File: src/rtl/fetch_unit_pkg.sv
// Shared types and constants for the instruction fetch sequencer.
package fetch_unit_pkg;
  localparam int IP_WIDTH   = 4;
  localparam int LINE_WIDTH = 32;
  localparam int NUM_LINES  = 4;

  // Line value that terminates a program.
  localparam logic [LINE_WIDTH-1:0] END_MARKER = 32'hffffffff;

  typedef enum logic [1:0] {
    FS_IDLE  = 2'd0,
    FS_FETCH = 2'd1,
    FS_HALT  = 2'd2
  } fetch_state_t;
endpackage

File: src/rtl/fetch_unit_ip_counter.sv
// Instruction pointer register: load has priority over increment, otherwise hold.
module ip_counter
  import fetch_unit_pkg::*;
#(
  parameter int IW = IP_WIDTH
) (
  input  logic          clk,
  input  logic          nrst,
  input  logic          load,
  input  logic [IW-1:0] load_val,
  input  logic          inc,
  output logic [IW-1:0] pc
);

  // pc update: load a new pointer, step to the next line, or hold
  always_ff @(posedge clk or negedge nrst) begin
    if (!nrst)     pc <= '0;
    else if (load) pc <= load_val;
    else if (inc)  pc <= pc + IW'(1);
  end

endmodule

File: src/rtl/fetch_unit.sv
// Instruction fetch sequencer: drives the line memory read port, captures one
// instruction per cycle and stops at the end marker or on a bad jump target.
module fetch_unit
  import fetch_unit_pkg::*;
#(
  parameter int            IW       = IP_WIDTH,
  parameter int            LW       = LINE_WIDTH,
  parameter int            NLINES   = NUM_LINES,
  parameter logic [IW-1:0] START_IP = '0
) (
  input  logic          clk,
  input  logic          nrst,
  input  logic          start,
  input  logic          stall,
  input  logic          jump_valid,
  input  logic [IW-1:0] jump_target,
  output logic          mem_en,
  output logic [IW-1:0] mem_ip,
  input  logic [LW-1:0] mem_line,
  output logic          instr_valid,
  output logic [LW-1:0] instr,
  output logic [IW-1:0] instr_ip,
  output logic          halted,
  output logic          fault
);

  localparam logic [LW-1:0] MARKER = LW'(END_MARKER);

  fetch_state_t  state, state_nxt;
  logic [IW-1:0] pc;
  logic          pc_load, pc_inc;
  logic [IW-1:0] pc_load_val;
  // one-hot-ish event flags for the registered side
  logic          ev_start, ev_jump, ev_fault, ev_end, ev_cap;
  logic          tgt_ok;

  assign tgt_ok = int'(jump_target) <= NLINES;
  assign mem_ip = pc;
  assign mem_en = (state == FS_FETCH) && !stall;

  ip_counter #(.IW(IW)) u_ipc (
    .clk      (clk),
    .nrst     (nrst),
    .load     (pc_load),
    .load_val (pc_load_val),
    .inc      (pc_inc),
    .pc       (pc)
  );

  // Decode this cycle's event in priority order: jump, stall, marker, capture
  always_comb begin
    state_nxt   = state;
    pc_load     = 1'b0;
    pc_load_val = START_IP;
    pc_inc      = 1'b0;
    ev_start    = 1'b0;
    ev_jump     = 1'b0;
    ev_fault    = 1'b0;
    ev_end      = 1'b0;
    ev_cap      = 1'b0;
    case (state)
      FS_IDLE, FS_HALT: begin
        if (start) begin
          ev_start  = 1'b1;
          pc_load   = 1'b1;
          state_nxt = FS_FETCH;
        end
      end
      FS_FETCH: begin
        if (jump_valid) begin
          if (tgt_ok) begin
            ev_jump     = 1'b1;
            pc_load     = 1'b1;
            pc_load_val = jump_target;
          end else begin
            ev_fault  = 1'b1;
            state_nxt = FS_HALT;
          end
        end else if (!stall) begin
          if (mem_line == MARKER) begin
            ev_end    = 1'b1;
            state_nxt = FS_HALT;
          end else begin
            ev_cap = 1'b1;
            pc_inc = 1'b1;
          end
        end
      end
      default: state_nxt = FS_IDLE;
    endcase
  end

  // State register
  always_ff @(posedge clk or negedge nrst) begin
    if (!nrst) state <= FS_IDLE;
    else       state <= state_nxt;
  end

  // Capture register and halt/fault status; stall leaves everything untouched
  always_ff @(posedge clk or negedge nrst) begin
    if (!nrst) begin
      instr       <= '0;
      instr_ip    <= '0;
      instr_valid <= 1'b0;
      halted      <= 1'b0;
      fault       <= 1'b0;
    end else begin
      if (ev_start) begin
        halted <= 1'b0;
        fault  <= 1'b0;
      end
      if (ev_jump || ev_fault || ev_end) instr_valid <= 1'b0;
      if (ev_fault) fault <= 1'b1;
      if (ev_fault || ev_end) halted <= 1'b1;
      if (ev_cap) begin
        instr       <= mem_line;
        instr_ip    <= pc;
        instr_valid <= 1'b1;
      end
    end
  end

endmodule

File: config.mk
export PLATFORM = asap7
export DESIGN_NAME = fetch_unit
export DESIGN_NICKNAME = d
export VERILOG_FILES = /design/src/rtl/fetch_unit_pkg.sv /design/src/rtl/fetch_unit_ip_counter.sv /design/src/rtl/fetch_unit.sv
export SDC_FILE = /design/constraint.sdc
export NUM_CORES = 1
export LEC_CHECK = 0
export BUFFER_PORTS_ARGS = -buffer_cell BUFx4_ASAP7_75t_R
export CORE_ASPECT_RATIO = 1.25
export CORE_UTILIZATION = 50
export CORNER = TC
export DETAILED_ROUTE_END_ITERATION = 12
export PLACE_DENSITY_LB_ADDON = 0.08
export SLEW_MARGIN = 20
export SYNTH_ARGS = -nofsm -noshare
export SYNTH_HDL_FRONTEND = slang
export SYNTH_HIERARCHICAL = 1
export SYNTH_MINIMUM_KEEP_SIZE = 0
export SYNTH_SLANG_ARGS = --single-unit
File: constraint.sdc
# times in ps, capacitances in fF
create_clock -name clk -period 880 [get_ports clk]
set_input_delay 44 -clock clk [delete_from_list [all_inputs] [get_ports clk]]
set_output_delay 44 -clock clk [all_outputs]
set_load 0.5 [all_outputs]
==> impl_metrics.toml, run 1 <==
[cts]
cts_sinks = 45
cts_max_path_buffers = 2
post-cts-setup-buffers = 0
cts_max_level = 2
clock-root-buffer = "BUFx2"
numCtsBuffers = 5
clk_pin_slew_ps = 38
cts_resized = 0
cts_tree = "built"
clkLatencyLatePin_ps = 54

[synth]
syn_area_sq_um = 33.4
synth_ff_type = "DFFASRHQNx1"
yosys.area.top_type = "DFFASRHQNx1"
ys_seq_area_share_pct = 51.1
synthCells = 233
ys_types = 28
synth.area.top_cells = "DFFASRHQNx1, OA21x2, OR3x1"
synth.most_common_cell = "INVx1"
async_reset_ff_share_pct = 100
syn_area_per_cell_sq_um = 0.143
yosysWarnings = 33
synth-seq-cells = 45
netlist_top_cells_count = "INVx1, DFFASRHQNx1, OR3x1, OA21x2, AND2x2"
yosys.area.top_type_share_pct = 51.1

[timing]
max_freq_mhz = 2370
skew_ps = 4.04
maxSlewHeadroom_pct = 49.6
finalSetupViolCount = 0
period_share_pct = 47.9
drv_slew = 0
fin_setup_tns_ps = 0
worst_slew_pin_slew_ps = 161
rsz0062_at_grt = "false"
setup_slack_ps = 458
fin_worst_hold_slack_ps = 12.7
hold_violations = 0
fin_crit_ps = 422

[floorplanning]
row_count = 33
start_util_pct = 51.8
dieArea_sq_um = 104
die-height_um = 11.1
die_x_um = 9.31
coreArea_sq_um = 64.5
ios = 85

[setup_path]
worstPathRequired_ps = 915
reg2reg_from = "state[0]"
cp_slowest_stage_delay_ps = 96
r2r_slack_ps = 458
crit_end = "u_ipc/pc[3]"
cp-end-kind = "flip-flop"
cp_cell_sequence = "INVx3 > NAND2x1 > OR3x1 > BUFx6f > NOR2x2 > INVx2 > OR4x1 > AOI221x1"
cp-start-kind = "flip-flop"
path_max_fanout = 42
worstPathArrival_ps = 457
path_class = "reg -> reg"
cp-startpoint = "state[0]"
slowest_stage = "DFFASRHQNx1"
r2r-end = "u_ipc/pc[3]"
rr_worst_depth = 8

[global_routing]
grt_pass1_wl_mm = 1.12
grt.total_usage_pct = 8.37
grt_overflow = 0
grt_pass1_vias = 2486
grt_max_degree = 46

[route]
ant_nets = 0
num_vias = 2522
drc_errors = 0
drt_wl_total_um = 685
vias_per_cell = 5.93
drt_iter0_markers = 40
wire_per_inst_um = 1.61
first_pass_iters = 3

[placement]
placed_area_sq_um = 44.2
dp_cells = 413
routabilityCongestion = 0.533
port_buffers = 84
dp_slack_ps = 379
dp_hpwl_um = 515

[power]
ir_drop_uv = 1450
p_per_area_mw_per_mm2 = 6290
power_mw = 0.285
power.static_leakage_nw = 33.4

[layout]
fin_nets = 399
syn2layout_area_growth_pct = 35.6
design_area_sq_um = 45.3
fin_cells = 425
diodes = 0
drive_gt1_share_pct = 42.3
post-route-util_pct = 70.2

[job]
max_cap_viol_count = 0

[outcome]
outcome = "completed"

[worst_hold_path]
hold_class = "in -> async"
[power breakdown]
part           switching [mW]  internal [mW]
sequential             0.0129          0.104
combinational          0.0517         0.0870
clock                  0.0187         0.0112
[area by class of cell]
cell class	instances	area (sq um)
Multi-Input combinational cell	120	12.2
Tie cell	46	2.01
Tap cell	66	1.92
Inverter	52	2.36
Sequential cell	45	17.1
Fill cell	371	19.2
Clock buffer	7	0.612
Clock inverter	1	0.0729
Timing Repair Buffer	88	9.01
[routing by layer]
metal	wire (um)	part of all wire (%)	global-route usage (%)	vias to the layer above
M1	-	-	-	967
M2	228	33	17.2	1302
M3	325	47	16.7	207
M4	98	14	4.33	46
M5	32	4.7	2.95	0
M6	0	0	0	0
M7	0	0	0	-
[state kept, by name, summed over array words and instances, names as in the netlist]
register / cells
u_ipc/pc: 4
instr_valid: 1
fault: 1
instr_ip: 4
state: 2
instr: 32
halted: 1
[repair_timing]
item	in CTS	in global routing
endpoints found under the hold margin	0	5
hold buffers	0	2
setup endpoints to repair	0	0
[how the worst min path moves through the flow]
stage | endpoint | slack (ps) | cells past startpoint
detailed placement | fault | 60 | 1
global route | instr[15] | 13 | 2
global placement | fault | 60 | 1
CTS | fault | 0.8 | 2
floorplan | fault | 23 | 0
finish | instr[15] | 13 | 2
[cell families after synthesis]
logic type | after synthesis | synth area share (%)
simple gates | 68 | 18.9
other cells | 3 | 0.393
compound gates | 51 | 17.3
buf+inv | 65 | 11.9
xor+xnor | 1 | 0.480
flops | 45 | 51.1
[worst max-delay path: cells and delay by family, from the launching register on]
kind | cells | cell delay (ps)
AO/OA/AOI/OAI | 1 | 18
buffers and inverters | 3 | 77
flip-flops | 1 | 96
AND/OR/NAND/NOR | 4 | 203
[placed cells by master, fill, tap and decap left out, types with 3 or more instances in the layout]
master        n
AND2x2        8
AND4x1        5
AND5x1        6
AO21x1        6
AO31x2        3
AOI22x1       3
BUFx2         8
BUFx4        84
DFFASRHQNx1  45
INVx1        47
INVx2         4
NOR2x1        4
OA21x2       36
OR3x1        40
TIEHIx1      45
No activity file was read; power rests on OpenSTA's default activity.
==> run 2: changes to the inputs <==
- CORE_UTILIZATION: 50 -> 47
- clock period: 880 -> 383 ps (I/O delays scaled with it)
==> impl_metrics.toml, run 2 (synthesized netlist as in run 1, its figures left out) <==
[outcome]
outcome = "completed"

[route]
drc_errors = 0
num_vias = 2574
first_pass_iters = 4
drt_wl_total_um = 723
wire_per_inst_um = 1.65
drt_iter0_markers = 55
vias_per_cell = 5.89
ant_nets = 0

[floorplanning]
die-height_um = 11.4
start_util_pct = 48.5
coreArea_sq_um = 68.9
die_x_um = 9.54
dieArea_sq_um = 109
row_count = 34
ios = 85

[setup_path]
cp-end-kind = "flip-flop"
cp-start-kind = "flip-flop"
worstPathArrival_ps = 372
worstPathRequired_ps = 424
cp_slowest_stage_delay_ps = 98
cp_cell_sequence = "INVx3 > NAND2x1 > OR3x1 > NOR2x2 > BUFx3 > OA21x2"
path_max_fanout = 34
path_class = "reg -> reg"
slowest_stage = "DFFASRHQNx1"

[layout]
design_area_sq_um = 45.9
largest_reg_flops = 32
final_common_cell = "BUFx4"
post-route-util_pct = 66.6
syn2layout_area_growth_pct = 37.5
drive_gt1_share_pct = 43.9
fin_nets = 409
diodes = 0
largestRegisters = "instr: 32 flops, instr_ip: 4 flops, u_ipc/pc: 4 flops"
regMostFlops = "instr"
final_cell_mix = "BUFx4, INVx1, DFFASRHQNx1, TIEHIx1, OR3x1"

[cts]
clkLatencyLatePin_ps = 56
clk_pin_slew_ps = 46
numCtsBuffers = 5
cts_tree = "built"
cts_max_level = 2
cts_sinks = 45
cts_max_path_buffers = 2
clock-root-buffer = "BUFx2"
post-cts-setup-buffers = 0

[worst_hold_path]
hold_class = "in -> reg"

[power]
power_mw = 0.651
seq_power_share_pct = 41.1
switching_power_mw = 0.196
swShare_pct = 30.1
comb_power_share_pct = 48.8
power.static_leakage_nw = 33.7
p_per_area_mw_per_mm2 = 14200
pwr-share-clk_pct = 10.1
ir_drop_uv = 2750
intPower_mw = 0.455

[placement]
port_buffers = 84
dp_slack_ps = 64.2
dp_hpwl_um = 547
placed_area_sq_um = 44.5
routabilityCongestion = 0.537

[job]
max_cap_viol_count = 0

[global_routing]
grt.total_usage_pct = 8.38
grt_max_degree = 46
grt_pass1_vias = 2539
grt_overflow = 0
grt_pass1_wl_mm = 1.16

[timing]
skew_ps = 4.91
rsz0062_at_grt = "false"
worst_slew_pin_slew_ps = 207
fin_crit_ps = 331
period_share_pct = 86.5
setup_slack_ps = 51.8
hold_violations = 0
maxSlewHeadroom_pct = 35.3
max_freq_mhz = 3020
drv_slew = 0
fin_setup_tns_ps = 0
finalSetupViolCount = 0
[run 2: changes by cell type in the layout (fill, tap and decap cells not counted)]
cell,previous run,this run
BUFx8,1,0
BUFx3,0,3
BUFx2,8,16
BUFx6f,2,0
INVx4,0,3
INVx3,2,1
[run 2: path summary, 6_finish.rpt]
kind                              from     endpoint  slack, ps  cells after the start
max                           state[0]    instr[22]         52                      6
min                        mem_line[6]     instr[6]        0.9                      3
max reg2reg                   state[0]    instr[22]         52                      6
min reg2reg                      fault        fault         58                      1
max in group asynchronous         nrst  u_ipc/pc[1]        306                      3
min in group asynchronous         nrst     state[0]         24                      3
[run 2: critical path: cells and delay by family, from the launching register on]
family	cells	cell delay (ps)
AND/OR/NAND/NOR	3	93
buffers and inverters	2	74
AO/OA/AOI/OAI	1	37
flip-flops	1	98
[run 2: power by group through the flow]
stage	clock network, mW	logic [mW]	registers [mW]
after floorplan	0	0.187	0.266
after global placement	0	0.317	0.273
after detailed placement	0	0.318	0.274
after CTS	0.0658	0.320	0.268
after global routing	0.0690	0.336	0.272
final	0.0658	0.317	0.268
[run 2: timing repair]
item                                    4_1_cts  5_1_grt
endpoints found under the setup margin        0        0
gates resized for setup                       0        0
endpoints found under the hold margin        49        6
hold buffers                                  5        6
[run 2: layout make-up]
class                      instances  area (sq um)
fill                             413          23.0
sequential                        45          17.1
multi-input combinational        120          12.2
timing repair buffer              98          9.64
inverter                          52          2.36
tie                               46          2.01
tap                               68          1.98
clock buffer                       5         0.365
clock inverter                     3         0.262
[run 2: stage by stage]
step                      instances  hold WS (ps)
after global placement          418          42.4
final                           437         0.904
after detailed placement        418          42.0
after floorplan                 276         -2.01
after global routing            437         0.135
after CTS                       431          1.26
[run 2: routing by layer]
layer,vias to the layer above,routed length [um],global-route usage [%]
M6,0,0,0
M2,1369,242,17.4
M4,50,76,3.21
M5,0,43,3.55
M1,987,-,-
M7,-,0,0
M3,168,360,16.9
